`src/rtl/alu_pkg.sv`:
```
// Shared definitions for the sequential ALU: MIPS funct codes and FSM states.
package alu_pkg;

  localparam logic [5:0] FN_ADD   = 6'b100000;
  localparam logic [5:0] FN_ADDU  = 6'b100001;
  localparam logic [5:0] FN_SUB   = 6'b100010;
  localparam logic [5:0] FN_SUBU  = 6'b100011;
  localparam logic [5:0] FN_AND   = 6'b100100;
  localparam logic [5:0] FN_OR    = 6'b100101;
  localparam logic [5:0] FN_XOR   = 6'b100110;
  localparam logic [5:0] FN_NOR   = 6'b100111;
  localparam logic [5:0] FN_SLT   = 6'b101010;
  localparam logic [5:0] FN_SLTU  = 6'b101011;
  localparam logic [5:0] FN_SLLV  = 6'b000100;
  localparam logic [5:0] FN_SRLV  = 6'b000110;
  localparam logic [5:0] FN_SRAV  = 6'b000111;
  localparam logic [5:0] FN_MULTU = 6'b011001;

  typedef enum logic [1:0] {
    IDLE = 2'd0,
    MUL  = 2'd1,
    HOLD = 2'd2
  } alu_state_t;

endpackage

```
`src/rtl/alu_seq_if.sv`:
```
// Request/response bundle between decode/register-read and the sequential ALU.
interface alu_seq_if #(
  parameter int WIDTH = 8
);
  logic             in_valid;
  logic             in_ready;
  logic [5:0]       func;
  logic [WIDTH-1:0] a;
  logic [WIDTH-1:0] b;
  logic             out_valid;
  logic             out_ready;
  logic [WIDTH-1:0] res;
  logic [WIDTH-1:0] hi;
  logic             ovf;
  logic             zero;
  logic             illegal;

  // Producer of operations / consumer of results.
  modport master (
    output in_valid, func, a, b, out_ready,
    input  in_ready, out_valid, res, hi, ovf, zero, illegal
  );

  // The ALU itself.
  modport slave (
    input  in_valid, func, a, b, out_ready,
    output in_ready, out_valid, res, hi, ovf, zero, illegal
  );
endinterface

```
`src/rtl/alu_mul_iter.sv`:
```
// Iterative shift-add unsigned multiplier, one partial product per cycle.
// product is combinational: while done is high it already includes the final
// partial product, so the caller captures it on the same edge.
module alu_mul_iter #(
  parameter int WIDTH = 8
) (
  input  logic                 clk,
  input  logic                 rst_n,
  input  logic                 start,
  input  logic [WIDTH-1:0]     a,
  input  logic [WIDTH-1:0]     b,
  output logic                 done,
  output logic [2*WIDTH-1:0]   product
);

  localparam int CNT_W = $clog2(WIDTH + 1);

  logic [2*WIDTH-1:0] mcand;
  logic [2*WIDTH-1:0] acc;
  logic [WIDTH-1:0]   mplier;
  logic [CNT_W-1:0]   cnt;

  assign product = acc + (mplier[0] ? mcand : '0);
  assign done    = (cnt == CNT_W'(1));

  // Load operands on start, then fold in one multiplier bit per cycle.
  always_ff @(posedge clk or negedge rst_n) begin
    if (!rst_n) begin
      mcand  <= '0;
      acc    <= '0;
      mplier <= '0;
      cnt    <= '0;
    end else if (start) begin
      mcand  <= {{WIDTH{1'b0}}, a};
      acc    <= '0;
      mplier <= b;
      cnt    <= CNT_W'(WIDTH);
    end else if (cnt != '0) begin
      acc    <= product;
      mcand  <= mcand << 1;
      mplier <= mplier >> 1;
      cnt    <= cnt - CNT_W'(1);
    end
  end

endmodule

```
`src/rtl/alu_seq.sv`:
```
// Registered MIPS R-type ALU with valid/ready handshake. Single-cycle ops
// return the cycle after acceptance; multu is handed to the iterative
// multiplier and the block stalls until its result has been consumed.
module alu_seq
  import alu_pkg::*;
#(
  parameter int WIDTH = 8
) (
  input  logic     clk,
  input  logic     rst_n,
  alu_seq_if.slave bus
);

  localparam int SHAMT_W = $clog2(WIDTH);

  alu_state_t state, state_nxt;

  logic               in_rdy;
  logic               mul_start;
  logic               mul_done;
  logic [2*WIDTH-1:0] mul_prod;
  logic               load_sc;
  logic               load_mul;
  logic               clr_ov;

  logic [WIDTH-1:0]   sum;
  logic [WIDTH-1:0]   diff;
  logic [SHAMT_W-1:0] amt;
  logic               amt_big;
  logic [WIDTH-1:0]   sc_res;
  logic               sc_ovf;
  logic               sc_ill;

  logic [WIDTH-1:0]   res_q;
  logic [WIDTH-1:0]   hi_q;
  logic               ovf_q;
  logic               zero_q;
  logic               ill_q;
  logic               ov_q;

  alu_mul_iter #(.WIDTH(WIDTH)) u_mul (
    .clk     (clk),
    .rst_n   (rst_n),
    .start   (mul_start),
    .a       (bus.a),
    .b       (bus.b),
    .done    (mul_done),
    .product (mul_prod)
  );

  // Single-cycle datapath; unsupported codes flag illegal with a zero result.
  always_comb begin
    sum     = bus.a + bus.b;
    diff    = bus.a - bus.b;
    amt     = bus.b[SHAMT_W-1:0];
    amt_big = ({1'b0, amt} >= (SHAMT_W+1)'(WIDTH));
    sc_res  = '0;
    sc_ovf  = 1'b0;
    sc_ill  = 1'b0;
    case (bus.func)
      FN_ADD: begin
        sc_res = sum;
        sc_ovf = (bus.a[WIDTH-1] == bus.b[WIDTH-1]) && (sum[WIDTH-1] != bus.a[WIDTH-1]);
      end
      FN_ADDU: sc_res = sum;
      FN_SUB: begin
        sc_res = diff;
        sc_ovf = (bus.a[WIDTH-1] != bus.b[WIDTH-1]) && (diff[WIDTH-1] != bus.a[WIDTH-1]);
      end
      FN_SUBU: sc_res = diff;
      FN_AND:  sc_res = bus.a & bus.b;
      FN_OR:   sc_res = bus.a | bus.b;
      FN_XOR:  sc_res = bus.a ^ bus.b;
      FN_NOR:  sc_res = ~(bus.a | bus.b);
      FN_SLT:  sc_res = {{(WIDTH-1){1'b0}}, ($signed(bus.a) < $signed(bus.b))};
      FN_SLTU: sc_res = {{(WIDTH-1){1'b0}}, (bus.a < bus.b)};
      FN_SLLV: sc_res = amt_big ? '0 : (bus.a << amt);
      FN_SRLV: sc_res = amt_big ? '0 : (bus.a >> amt);
      FN_SRAV: sc_res = amt_big ? {WIDTH{bus.a[WIDTH-1]}} : WIDTH'($signed(bus.a) >>> amt);
      FN_MULTU: sc_res = '0;
      default: sc_ill = 1'b1;
    endcase
  end

  // FSM state register.
  always_ff @(posedge clk or negedge rst_n) begin
    if (!rst_n) state <= IDLE;
    else        state <= state_nxt;
  end

  // Next state, input readiness and output-register load controls.
  always_comb begin
    state_nxt = state;
    in_rdy    = 1'b0;
    mul_start = 1'b0;
    load_sc   = 1'b0;
    load_mul  = 1'b0;
    clr_ov    = 1'b0;
    case (state)
      IDLE: begin
        in_rdy = !ov_q || bus.out_ready;
        if (bus.in_valid && in_rdy) begin
          if (bus.func == FN_MULTU) begin
            mul_start = 1'b1;
            clr_ov    = 1'b1;
            state_nxt = MUL;
          end else begin
            load_sc = 1'b1;
          end
        end else if (ov_q && bus.out_ready) begin
          clr_ov = 1'b1;
        end
      end
      MUL: begin
        if (mul_done) begin
          load_mul  = 1'b1;
          state_nxt = HOLD;
        end
      end
      HOLD: begin
        if (bus.out_ready) begin
          clr_ov    = 1'b1;
          state_nxt = IDLE;
        end
      end
      default: state_nxt = IDLE;
    endcase
  end

  // Output registers: hold while stalled, reload on a new result.
  always_ff @(posedge clk or negedge rst_n) begin
    if (!rst_n) begin
      res_q  <= '0;
      hi_q   <= '0;
      ovf_q  <= 1'b0;
      zero_q <= 1'b0;
      ill_q  <= 1'b0;
      ov_q   <= 1'b0;
    end else if (load_sc) begin
      res_q  <= sc_res;
      hi_q   <= '0;
      ovf_q  <= sc_ovf;
      zero_q <= (sc_res == '0);
      ill_q  <= sc_ill;
      ov_q   <= 1'b1;
    end else if (load_mul) begin
      res_q  <= mul_prod[WIDTH-1:0];
      hi_q   <= mul_prod[2*WIDTH-1:WIDTH];
      ovf_q  <= 1'b0;
      zero_q <= (mul_prod == '0);
      ill_q  <= 1'b0;
      ov_q   <= 1'b1;
    end else if (clr_ov) begin
      ov_q   <= 1'b0;
    end
  end

  assign bus.in_ready  = in_rdy;
  assign bus.out_valid = ov_q;
  assign bus.res       = res_q;
  assign bus.hi        = hi_q;
  assign bus.ovf       = ovf_q;
  assign bus.zero      = zero_q;
  assign bus.illegal   = ill_q;

endmodule

```
`src/flat_wrapper.sv`:
```
// flat-port wrapper written by rule: the top's interface ports become plain ports
module alu_seq_flat import alu_pkg::*;
#(
  parameter int WIDTH = 8
)
  (clk, rst_n, bus_in_valid, bus_func, bus_a, bus_b, bus_out_ready, bus_in_ready, bus_out_valid, bus_res, bus_hi, bus_ovf, bus_zero, bus_illegal);
  alu_seq_if #(.WIDTH(WIDTH)) bus_i ();
  input  logic clk;
  input  logic rst_n;
  input wire logic [$bits(bus_i.in_valid)-1:0] bus_in_valid;
  input wire logic [$bits(bus_i.func)-1:0] bus_func;
  input wire logic [$bits(bus_i.a)-1:0] bus_a;
  input wire logic [$bits(bus_i.b)-1:0] bus_b;
  input wire logic [$bits(bus_i.out_ready)-1:0] bus_out_ready;
  output wire logic [$bits(bus_i.in_ready)-1:0] bus_in_ready;
  output wire logic [$bits(bus_i.out_valid)-1:0] bus_out_valid;
  output wire logic [$bits(bus_i.res)-1:0] bus_res;
  output wire logic [$bits(bus_i.hi)-1:0] bus_hi;
  output wire logic [$bits(bus_i.ovf)-1:0] bus_ovf;
  output wire logic [$bits(bus_i.zero)-1:0] bus_zero;
  output wire logic [$bits(bus_i.illegal)-1:0] bus_illegal;
  assign bus_i.in_valid = bus_in_valid;
  assign bus_i.func = bus_func;
  assign bus_i.a = bus_a;
  assign bus_i.b = bus_b;
  assign bus_i.out_ready = bus_out_ready;
  assign bus_in_ready = bus_i.in_ready;
  assign bus_out_valid = bus_i.out_valid;
  assign bus_res = bus_i.res;
  assign bus_hi = bus_i.hi;
  assign bus_ovf = bus_i.ovf;
  assign bus_zero = bus_i.zero;
  assign bus_illegal = bus_i.illegal;
  alu_seq #(.WIDTH(WIDTH)) u_core (.clk(clk), .rst_n(rst_n), .bus(bus_i));
endmodule
```
`config.mk`:
```
export PLATFORM = ihp-sg13g2
export DESIGN_NAME = alu_seq_flat
export DESIGN_NICKNAME = d
export VERILOG_FILES = /design/src/rtl/alu_pkg.sv /design/src/rtl/alu_seq_if.sv /design/src/rtl/alu_mul_iter.sv /design/src/rtl/alu_seq.sv /design/src/flat_wrapper.sv
export SDC_FILE = /design/constraint.sdc
export NUM_CORES = 1
export LEC_CHECK = 0
export BUFFER_PORTS_ARGS = -buffer_cell sg13g2_buf_2
export CAP_MARGIN = 20
export CORE_ASPECT_RATIO = 1.1
export CORE_MARGIN = 24
export CORE_UTILIZATION = 39
export DETAILED_ROUTE_END_ITERATION = 6
export GPL_ROUTABILITY_DRIVEN = 0
export PLACE_DENSITY_LB_ADDON = 0.15
export SYNTH_ARGS = -nofsm -noshare
export SYNTH_HDL_FRONTEND = slang
export SYNTH_SLANG_ARGS = --single-unit
```
`constraint.sdc`:
```
create_clock -name clk -period 2.17 [get_ports clk]
set_input_delay 0.434 -clock clk [delete_from_list [all_inputs] [get_ports clk]]
set_output_delay 0.434 -clock clk [all_outputs]
set_load 0.02 [all_outputs]
```
=== Word-level counts from Yosys, hierarchy flattened ===
Index checks and enable logic that the tools add are counted.

* Register bits: 66
* Output and inout bits: 21

* Add/sub/neg operators: 4
* Order comparisons: 2
* Equal/unequal tests: 25
* Shift operators: 3
* Multiplexer cells: 42
* Bitwise logic cells: 4
* Reduce and logical (&&, ||, !) cells: 17

{| class="wikitable"
|+ Operators with widths
! operator !! number
|-
| $pmux 8 s11 || 1
|-
| $mux 16 || 5
|-
| $eq 6x6->1 const B || 10
|-
| $mux 8 || 6
|-
| $mux 1 || 21
|-
| $eq 6x3->1 const B || 3
|-
| $add 16x16->16 || 1
|-
| $logic_not 16->1 || 1
|-
| $lt 8x8->1 || 2
|-
| $reduce_or 14->1 || 1
|-
| $add 8x8->8 || 1
|-
| $and 8x8->8 || 1
|-
| $logic_not 8->1 || 1
|-
| $mux 2 || 4
|-
| $mux 4 || 2
|-
| $not 8->8 || 1
|-
| $or 8x8->8 || 1
|-
| $shl 8x3->8 || 1
|-
| $shr 8x3->8 || 1
|-
| $sshr 8x3->8 || 1
|-
| $sub 8x8->8 || 1
|-
| $xor 8x8->8 || 1
|-
| $eq 6x5->1 const B || 1
|-
| $ne 2x1->1 const B || 3
|-
| 18 further kinds || 26
|}

=== Logic depth before layout (Yosys ltp) ===
Gate-level depths: netlist of run 1.

* Word-level depth: 8
* Gate-level depth with buffers: 13
* Depth with buffers taken out: 10

=== By module ===
From an unflattened synthesis of run 1, not the netlist that was laid out.

* Cell total of the unflattened synthesis: 911
* Area total of the unflattened synthesis: 11624.2 sq um

{| class="wikitable"
|+ Modules (own cells, without submodules)
! module !! times used !! cells an instance !! area each (sq um) !! sequential area each (sq um)
|-
| alu_mul_iter || 1 || 466 || 6442.7 || 2155.5
|-
| alu_seq || 1 || 445 || 5181.5 || 1077.8
|}

=== Worst setup path after synthesis of run 1 ===
Ideal clock, no wire load.

* Kind: input to register
* Start: input port bus_b[0]
* End: register u_core.zero_q (netlist: u_core.bus.zero)
* Arrival: 1.851 ns
* Path slack: 0.200 ns
* Cell stages on the path: 11
* Path through: buf_2 -> buf_1 -> buf_1 -> o21ai_1 -> a221oi_1 -> o21ai_1 -> a221oi_1 -> nand4_1 -> nor4_1 -> a22oi_1 -> nand2_1

* Word-level cells in the longest chain between the ends: 5
* Elaborated cells between the ends (all ways): 14
* Classes of those cells: add/sub: 2; order compare: 2; shift: 3; mux: 2; bitwise: 4; reduce/logical: 1

{| class="wikitable"
|+ Ends and longest elaborated chain
! what !! line !! source
|-
| start, declared || flat_wrapper.sv:13 || <nowiki>input wire logic [$bits(bus_i.b)-1:0] bus_b;</nowiki>
|-
| parallel branches: the longest is 2 deep, another holds $add 8x8->8 || -- ||
|-
| $pmux 8 s11 * || alu_seq.sv:60 || <nowiki>case (bus.func)</nowiki>
|-
| $logic_not 8->1 * || alu_seq.sv:143 || <nowiki>zero_q <= (sc_res == '0);</nowiki>
|-
| $mux 1 * || alu_seq.sv:139 || <nowiki>end else if (load_sc) begin</nowiki>
|-
| end signal, assigned || alu_seq.sv:143 ||
|-
| end signal, assigned || alu_seq.sv:150 || <nowiki>zero_q <= (mul_prod == '0);</nowiki>
|-
| end, declared || alu_seq.sv:37 || <nowiki>logic zero_q;</nowiki>
|}

Every way passes the cells marked *.
A chain may end at the register's enable or synchronous reset.

=== Final worst setup path of run 1 ===
* Start: register u_core.u_mul.mcand[1]
* End: register u_core.zero_q (netlist: u_core.bus.zero)

* Word-level cells in the longest chain between the ends: 5

{| class="wikitable"
|+ Ends and longest elaborated chain
! what !! line !! source
|-
| start, declared || alu_mul_iter.sv:18 || <nowiki>logic [2*WIDTH-1:0] mcand;</nowiki>
|-
| start signal, assigned || alu_mul_iter.sv:34 || <nowiki>mcand <= {{WIDTH{1'b0}}, a};</nowiki>
|-
| start signal, assigned || alu_mul_iter.sv:40 || <nowiki>mcand <= mcand << 1;</nowiki>
|-
| $mux 16 || alu_mul_iter.sv:23 || <nowiki>assign product = acc + (mplier[0] ? mcand : '0);</nowiki>
|-
| $add 16x16->16 || alu_mul_iter.sv:23 ||
|-
| $logic_not 16->1 || alu_seq.sv:150 ||
|-
| $mux 1 || alu_seq.sv:146 || <nowiki>end else if (load_mul) begin</nowiki>
|-
| $mux 1 || alu_seq.sv:139 ||
|}

No other way between the ends. The select of a mux whose other input is x is not followed.

==> impl_metrics.yaml, run 1 <==
clock_tree:
  tritoncts.num_buffers: 17
  cts_htree_levels: 4
  clk_path_buf_depth: 2
  worst_setup_hold_path_clk_slew_ns: 0.03
  clk_root_buffer_cell: "sg13g2_buf_8"
  worst_skew_pair.late_latency_ns: 0.30
  tritoncts_num_sinks: 66
  tritoncts: "done"
  holdBufCountCts: 0
flow_run:
  maxCapViolCount: 0
drt:
  route.vias.total: 7083
  detail_route.first_pass.iterations: 4
  route.detailed.drc: 0
  avgRoutedWirePerCell_um: 27.03
  number_of_vias_per_cell: 6.595
  routed_wirelength_mm: 29.03
  antenna_left: 0
  drt_first_iter_violations: 379
floorplanning:
  initial_core_util: 0.4019
  io-pin-count: 47
  die_width_um: 214.0
  floorplan.core_area_sq_mm: 0.02942
  std_cell_rows: 47
  tap_cells: 0
  fp.dieArea_sq_mm: 0.04935
  die_height_um: 230.6
yosys:
  synthesis.yosys.warnings: 1
  synthesis.area_sq_mm: 0.01182
  postSynthNetCount: 942
  post_synth.cell_area_avg_sq_um: 12.91
  synth_top_flop_cell: "sg13g2_dfrbpq_1"
  synth.ff_latch_count: 66
  netlist_instances: 916
  synth.distinct_cells: 37
  seq_area_frac_synth: 0.2735
status:
  failed_checks: "fanout limit"
  run_status: "complete, but fails checks"
timing:
  clock-skew-final_ns: 0.006213
  worstMarginPinSlew_ns: 0.3866
  fmax_ghz: 0.4990
  timing_max_transition_violations_final: 0
  fin_crit_sh: 0.9236
  hold_viol_final: 0
  report.final.setup_viol: 0
  drv_fanout: 1
  aggregate_negative_setup_slack_ns: 0
  post_layout_minimum_cycle_time_ns: 2.004
  slew-limit-headroom: 0.8458
power_and_ir_drop:
  pwr_density_cell_mw_per_mm2: 438.6
  power.static_leakage_uw: 1.051
  total_power_uw: 5870
  ir_drop_v: 0.01029
critical_path:
  worstPathArrival_ns: 2.18
  crit_fanout: 5
  setup.worst_path.class: "flip-flop to flip-flop"
  worst_reg2reg_setup_slack_ns: 0.17
  worst-endpoint-required_ns: 2.34
  category_of_the_worst_setup_path_launch_point: "flip-flop"
  end_kind: "flip-flop"
min_path:
  worst_hold_path_type: "flip-flop to flip-flop"
grt:
  grt_usage: 0.07847
  maximum_number_of_pins_on_one_net_before_global_route_repair: 17
  grt_overflow: 0
  grt_first_pass_wirelength_mm: 45.51
  grt_antenna_before_repair: 0
  vias_in_the_first_global_route: 6859
place:
  dpl.cell_count: 1040
  io_buffer_count: 46
  detailed_place_hpwl_mm: 23.57
  placedInstanceArea_sq_mm: 0.01251
layout:
  area_growth_pct: 13.21
  antenna_cells: 0
  fill_cells: 1893
  finish.net_count: 1088
  layout.cell_area.non_filler_sq_mm: 0.01338
  post_layout_nonfiller_instances: 1074
  final_layout_size_suffix_gt1_frac: 0.08194
[path summary, 6_finish.rpt]
check	from	to	cells after the start
max	u_core.u_mul.mcand[1]	u_core.bus.zero	11
min	u_core.bus.hi[2]	u_core.bus.hi[2]	2
max reg2reg	u_core.u_mul.mcand[1]	u_core.bus.zero	11
min reg2reg	u_core.bus.hi[2]	u_core.bus.hi[2]	2
max in group asynchronous	rst_n	u_core.u_mul.mcand[9]	3
min in group asynchronous	rst_n	u_core.bus.hi[3]	1
[placed cells by master, fill, tap and decap left out, types with 3 or more instances in the layout]
master / instances
sg13g2_nor2b_1: 14
sg13g2_buf_16: 16
sg13g2_nand3b_1: 6
sg13g2_o21ai_1: 82
sg13g2_nand2_1: 110
sg13g2_a21o_1: 24
sg13g2_dfrbpq_1: 66
sg13g2_nand3_1: 48
sg13g2_a221oi_1: 33
sg13g2_and3_1: 14
sg13g2_and2_1: 20
sg13g2_buf_8: 3
sg13g2_nor2_1: 79
sg13g2_xnor2_1: 16
sg13g2_or3_1: 13
sg13g2_or4_1: 4
sg13g2_buf_1: 169
sg13g2_a21oi_1: 67
sg13g2_nor4_1: 12
sg13g2_nor4_2: 3
sg13g2_and4_1: 4
sg13g2_mux2_1: 21
sg13g2_mux4_1: 6
sg13g2_nand4_1: 18
sg13g2_nand2b_1: 22
sg13g2_xor2_1: 24
sg13g2_nor3_1: 34
sg13g2_buf_2: 59
sg13g2_a22oi_1: 24
sg13g2_or2_1: 17
sg13g2_inv_1: 39
[kinds of logic after synthesis]
logic type      Yosys count  synth area share
simple gates            423            0.3163
compound gates          231            0.2039
buf+inv                 129            0.1056
flops                    66            0.2735
xor+xnor                 40           0.04911
mux                      27           0.05157
[power breakdown]
part	internal, uW	switching, uW
clock network	1120	472
logic	815	1210
registers	2060	199
total	3990	1880
[Yosys cell counts, types with 2 or more instances]
cell type / number / area share
sg13g2_a221oi_1: 33 / 0.041
sg13g2_inv_1: 25 / 0.012
sg13g2_buf_4: 10 / 0.012
sg13g2_buf_8: 12 / 0.024
sg13g2_or2_1: 17 / 0.013
sg13g2_and4_1: 4 / 0.0049
sg13g2_nand3_1: 48 / 0.037
sg13g2_xor2_1: 24 / 0.029
sg13g2_xnor2_1: 16 / 0.020
sg13g2_buf_1: 73 / 0.045
sg13g2_a22oi_1: 24 / 0.022
sg13g2_nor2b_1: 14 / 0.011
sg13g2_nor3_1: 34 / 0.026
sg13g2_dfrbpq_1: 66 / 0.27
sg13g2_buf_16: 2 / 0.0077
sg13g2_a21oi_1: 67 / 0.051
sg13g2_buf_2: 7 / 0.0054
sg13g2_nand2b_1: 22 / 0.017
sg13g2_and2_1: 20 / 0.015
sg13g2_nor4_1: 14 / 0.013
sg13g2_nand2_1: 111 / 0.068
sg13g2_nor2_1: 79 / 0.048
sg13g2_a21o_1: 24 / 0.026
sg13g2_o21ai_1: 82 / 0.063
sg13g2_mux2_1: 21 / 0.032
sg13g2_and3_1: 14 / 0.015
sg13g2_nand3b_1: 6 / 0.0064
sg13g2_mux4_1: 6 / 0.019
sg13g2_or3_1: 13 / 0.014
sg13g2_nand4_1: 18 / 0.017
sg13g2_or4_1: 4 / 0.0049
[per-layer routing]
| metal | wire [um] | GRT usage |
|---|---|---|
| Metal2 | 16350 | 0.2124 |
| Metal3 | 11480 | 0.1104 |
| Metal4 | 1189 | 0.001406 |
| Metal5 | 12 | 0 |
[final cells by class]
class	count	area, sq um	share of cell area
Inverter	25	136.1	0.01017
Timing Repair Buffer	231	1823	0.1362
Sequential cell	66	3233	0.2416
Multi-Input combinational cell	721	7366	0.5504
Clock inverter	14	76.20	0.005693
Clock buffer	17	749.3	0.05598
[sequential cells by signal (all words and copies together) (netlist names)]
| signal | count |
|---|---|
| u_core.u_mul.mplier | 8 |
| u_core.state | 2 |
| u_core.bus.out_valid | 1 |
| u_core.bus.hi | 8 |
| u_core.bus.illegal | 1 |
| u_core.bus.res | 8 |
| u_core.u_mul.acc | 16 |
| u_core.u_mul.cnt | 4 |
| u_core.bus.zero | 1 |
| u_core.bus.ovf | 1 |
| u_core.u_mul.mcand | 16 |
[stage by stage]
stage	worst slack [ns]	util	hold slack (ns)
6_report	0.1658	0.4549	0.2833
5_1_grt	-0.003637	0.4549	0.2733
4_1_cts	0.1231	0.4533	0.2717
3_5_place_dp	-0.02864	0.4253	0.2757
3_3_place_gp	-0.05697	0.4253	0.2808
2_1_floorplan	0.1997	-	0.2664
[worst max-delay path, stage by stage, from the launching register on]
cell and delay, ns:
sg13g2_dfrbpq_1 0.21, sg13g2_a22oi_1 0.10, sg13g2_or3_1 0.17, sg13g2_a221oi_1 0.22
sg13g2_nand3_1 0.12, sg13g2_buf_1 0.11, sg13g2_a221oi_1 0.23, sg13g2_a221oi_1 0.12
sg13g2_or4_1 0.27, sg13g2_nor4_2 0.13, sg13g2_nand4_1 0.14, sg13g2_nand2_1 0.06
[timing repair]
item,4_1_cts,5_1_grt
resized for setup,0,3
setup buffers,0,3
setup endpoints to repair,0,3
hold endpoints to repair,0,0
(Power assumes the default switching activity.)
==> inputs of run 2 (changes only) <==
==> constraint.sdc (replaced) <==
create_clock -name clk -period 2.17 [get_ports clk]
set_input_delay 0.217 -clock clk [delete_from_list [all_inputs] [get_ports clk]]
set_output_delay 0.217 -clock clk [all_outputs]
set_load 0.02 [all_outputs]
==> run 2 against run 1 <==
Effect of this change: combinational power fell by 4%; sequential share of layout area is 0.68 points higher; hold slack got worse by 0.21 ns; global-route usage shrank 0.15 points; setup slack lost 0.039 ns; critical path depth stayed put; the flow still finishes with violations (fanout limit); maximum frequency is 1.9% lower; utilization shrank 1.2 points; clock skew up 0.0054 ns; clock power about the same; total power decreased by 1.2%.
==> impl_metrics.yaml, run 2 (synthesized netlist as in run 1, its figures left out) <==
floorplanning:
  die_width_um: 214.0
  tap_cells: 0
  floorplan.core_area_sq_mm: 0.02942
  fp.dieArea_sq_mm: 0.04935
  io-pin-count: 47
  std_cell_rows: 47
  die_height_um: 230.6
  initial_core_util: 0.4019
drt:
  antenna_left: 0
  drt_first_iter_violations: 406
  detail_route.first_pass.iterations: 5
  dr_wl_metal3_mm: 11.50
  route.vias.total: 6815
  avgRoutedWirePerCell_um: 27.88
  metal4WireLength_mm: 1.283
  wl_metal2_mm: 15.82
  number_of_vias_per_cell: 6.642
  routed_wirelength_mm: 28.61
  route.detailed.drc: 0
critical_path:
  reg2reg_depth: 11
  crit_fanout: 7
  worstPathArrival_ns: 2.22
  critical_path_buf_inv_count: 1
  worst_reg2reg_setup_slack_ns: 0.13
  worst-endpoint-required_ns: 2.35
  worst_path_max_delay_cell: "sg13g2_a221oi_1"
  reg2reg_to: "u_core.bus.zero"
  path_common_cell: "sg13g2_a221oi_1"
  category_of_the_worst_setup_path_launch_point: "flip-flop"
  critical-path-top-delay-family: "simple AND/OR/NAND/NOR gates"
  critical_path.max_stage_delay_ns: 0.30
  worstPathCellList: "buf_4 > nor2b_1 > a22oi_1 > o21ai_1 > nand3_1 > a221oi_1 > a221oi_1 > or4_1 > nor4_2 > nand4_1 > nand2_1"
  setup.worst_path.class: "flip-flop to flip-flop"
  regToRegStartpoint: "u_core.u_mul.acc[7]"
  end_kind: "flip-flop"
timing:
  report.final.setup_viol: 0
  clock-skew-final_ns: 0.01157
  aggregate_negative_setup_slack_ns: 0
  final_critical_path_setup_slack_ns: 0.1271
  worstMarginPinSlew_ns: 0.5544
  hold_viol_final: 0
  timing_max_transition_violations_final: 0
  hold_slack_ns: 0.07801
  fmax_ghz: 0.4895
  fin_crit_sh: 0.9414
  drv_fanout: 1
  post_layout_minimum_cycle_time_ns: 2.043
  slew-limit-headroom: 0.7789
layout:
  mostFrequentLayoutCells: "119 x sg13g2_buf_1, 111 x sg13g2_nand2_1, 82 x sg13g2_o21ai_1, 79 x sg13g2_nor2_1, 67 x sg13g2_a21oi_1"
  finish.net_count: 1040
  top_regs: "u_core.u_mul.acc (16), u_core.u_mul.mcand (16)"
  antenna_cells: 0
  layout.cells.most_common: "sg13g2_buf_1"
  finalCoreUtilization: 0.4425
  final_layout_size_suffix_gt1_frac: 0.08674
  area_growth_pct: 10.11
place:
  io_buffer_count: 46
  dp_worst_setup_slack_ns: 0.09619
  detailed_place_hpwl_mm: 22.71
clock_tree:
  holdBufCountCts: 0
  clk_path_buf_depth: 2
  tritoncts.num_buffers: 17
  clk_root_buffer_cell: "sg13g2_buf_8"
  tritoncts: "done"
  tritoncts_num_sinks: 66
  cts_htree_levels: 4
  worst_setup_hold_path_clk_slew_ns: 0.03
  worst_skew_pair.late_latency_ns: 0.30
power_and_ir_drop:
  net-switching-power_uw: 1855
  power_switching_share: 0.3199
  total_power_uw: 5798
  pwr_density_cell_mw_per_mm2: 445.4
  pwr-share-seq: 0.390
  pwr-share-clk: 0.275
  combinational_cell_fraction_of_total_power: 0.335
  ir_drop_v: 0.007140
  power.static_leakage_uw: 1.070
  internal_power_uw: 3942
min_path:
  whs_path_depth: 2
  worst_hold_path_type: "input port to flip-flop"
  whs_endpoint: "u_core.state[1]"
  hold_path.startpoint: "bus_out_ready"
grt:
  grt_overflow: 0
  grt_first_pass_wirelength_mm: 44.14
  grt_usage: 0.07698
  maximum_number_of_pins_on_one_net_before_global_route_repair: 17
  vias_in_the_first_global_route: 6601
  grt_antenna_before_repair: 0
flow_run:
  maxCapViolCount: 0
status:
  run_status: "complete, but fails checks"
  failed_checks: "fanout limit"
[run 2: repair_timing]
item / CTS / global route
gates resized for setup: 0 / 6
setup buffers: 0 / 10
endpoints found under the setup margin: 0 / 2
[run 2: through the flow]
stage	cells	area, sq um
3_3_place_gp	985	12090
4_1_cts	1016	12910
3_5_place_dp	985	12090
5_1_grt	1026	13020
2_1_floorplan	916	11820
6_report	1026	13020
[run 2: worst max-delay path by stage]
stage | slack (ns) | from | endpoint | depth (start not counted)
after global placement | 0.12 | u_core.u_mul.acc[5] | u_core.bus.zero | 11
final | 0.13 | u_core.u_mul.acc[7] | u_core.bus.zero | 11
after detailed placement | 0.1 | u_core.u_mul.mcand[6] | u_core.bus.zero | 11
after floorplan | 0.24 | u_core.u_mul.acc[1] | u_core.bus.zero | 12
after global routing | -0.02 | u_core.u_mul.acc[7] | u_core.bus.zero | 11
after CTS | 0.08 | u_core.u_mul.mcand[6] | u_core.bus.zero | 11
[run 2: layer usage]
metal	vias to the layer above	track usage	share of wire
Metal5	-	0	0.00017
Metal4	2	0.001318	0.045
Metal3	178	0.1099	0.40
Metal2	3142	0.2063	0.55
Metal1	3493	-	-
[run 2: final cells by class]
type	count	area, sq um
multi-input cells	721	7359
fillers	1909	16400
inverters	25	136.1
clock inverters	14	76.20
repair buffers	183	1464
clock buffers	17	749.3
flip-flops and latches	66	3233
[run 2: power groups by stage]
stage               registers [uW]  logic [uW]  clock network, uW
floorplan                     2180        1620                  0
global placement              2270        1900                  0
detailed placement            2280        1890                  0
CTS                           2260        1910               1610
global route                  2300        2150               1680
finish                        2260        1940               1590
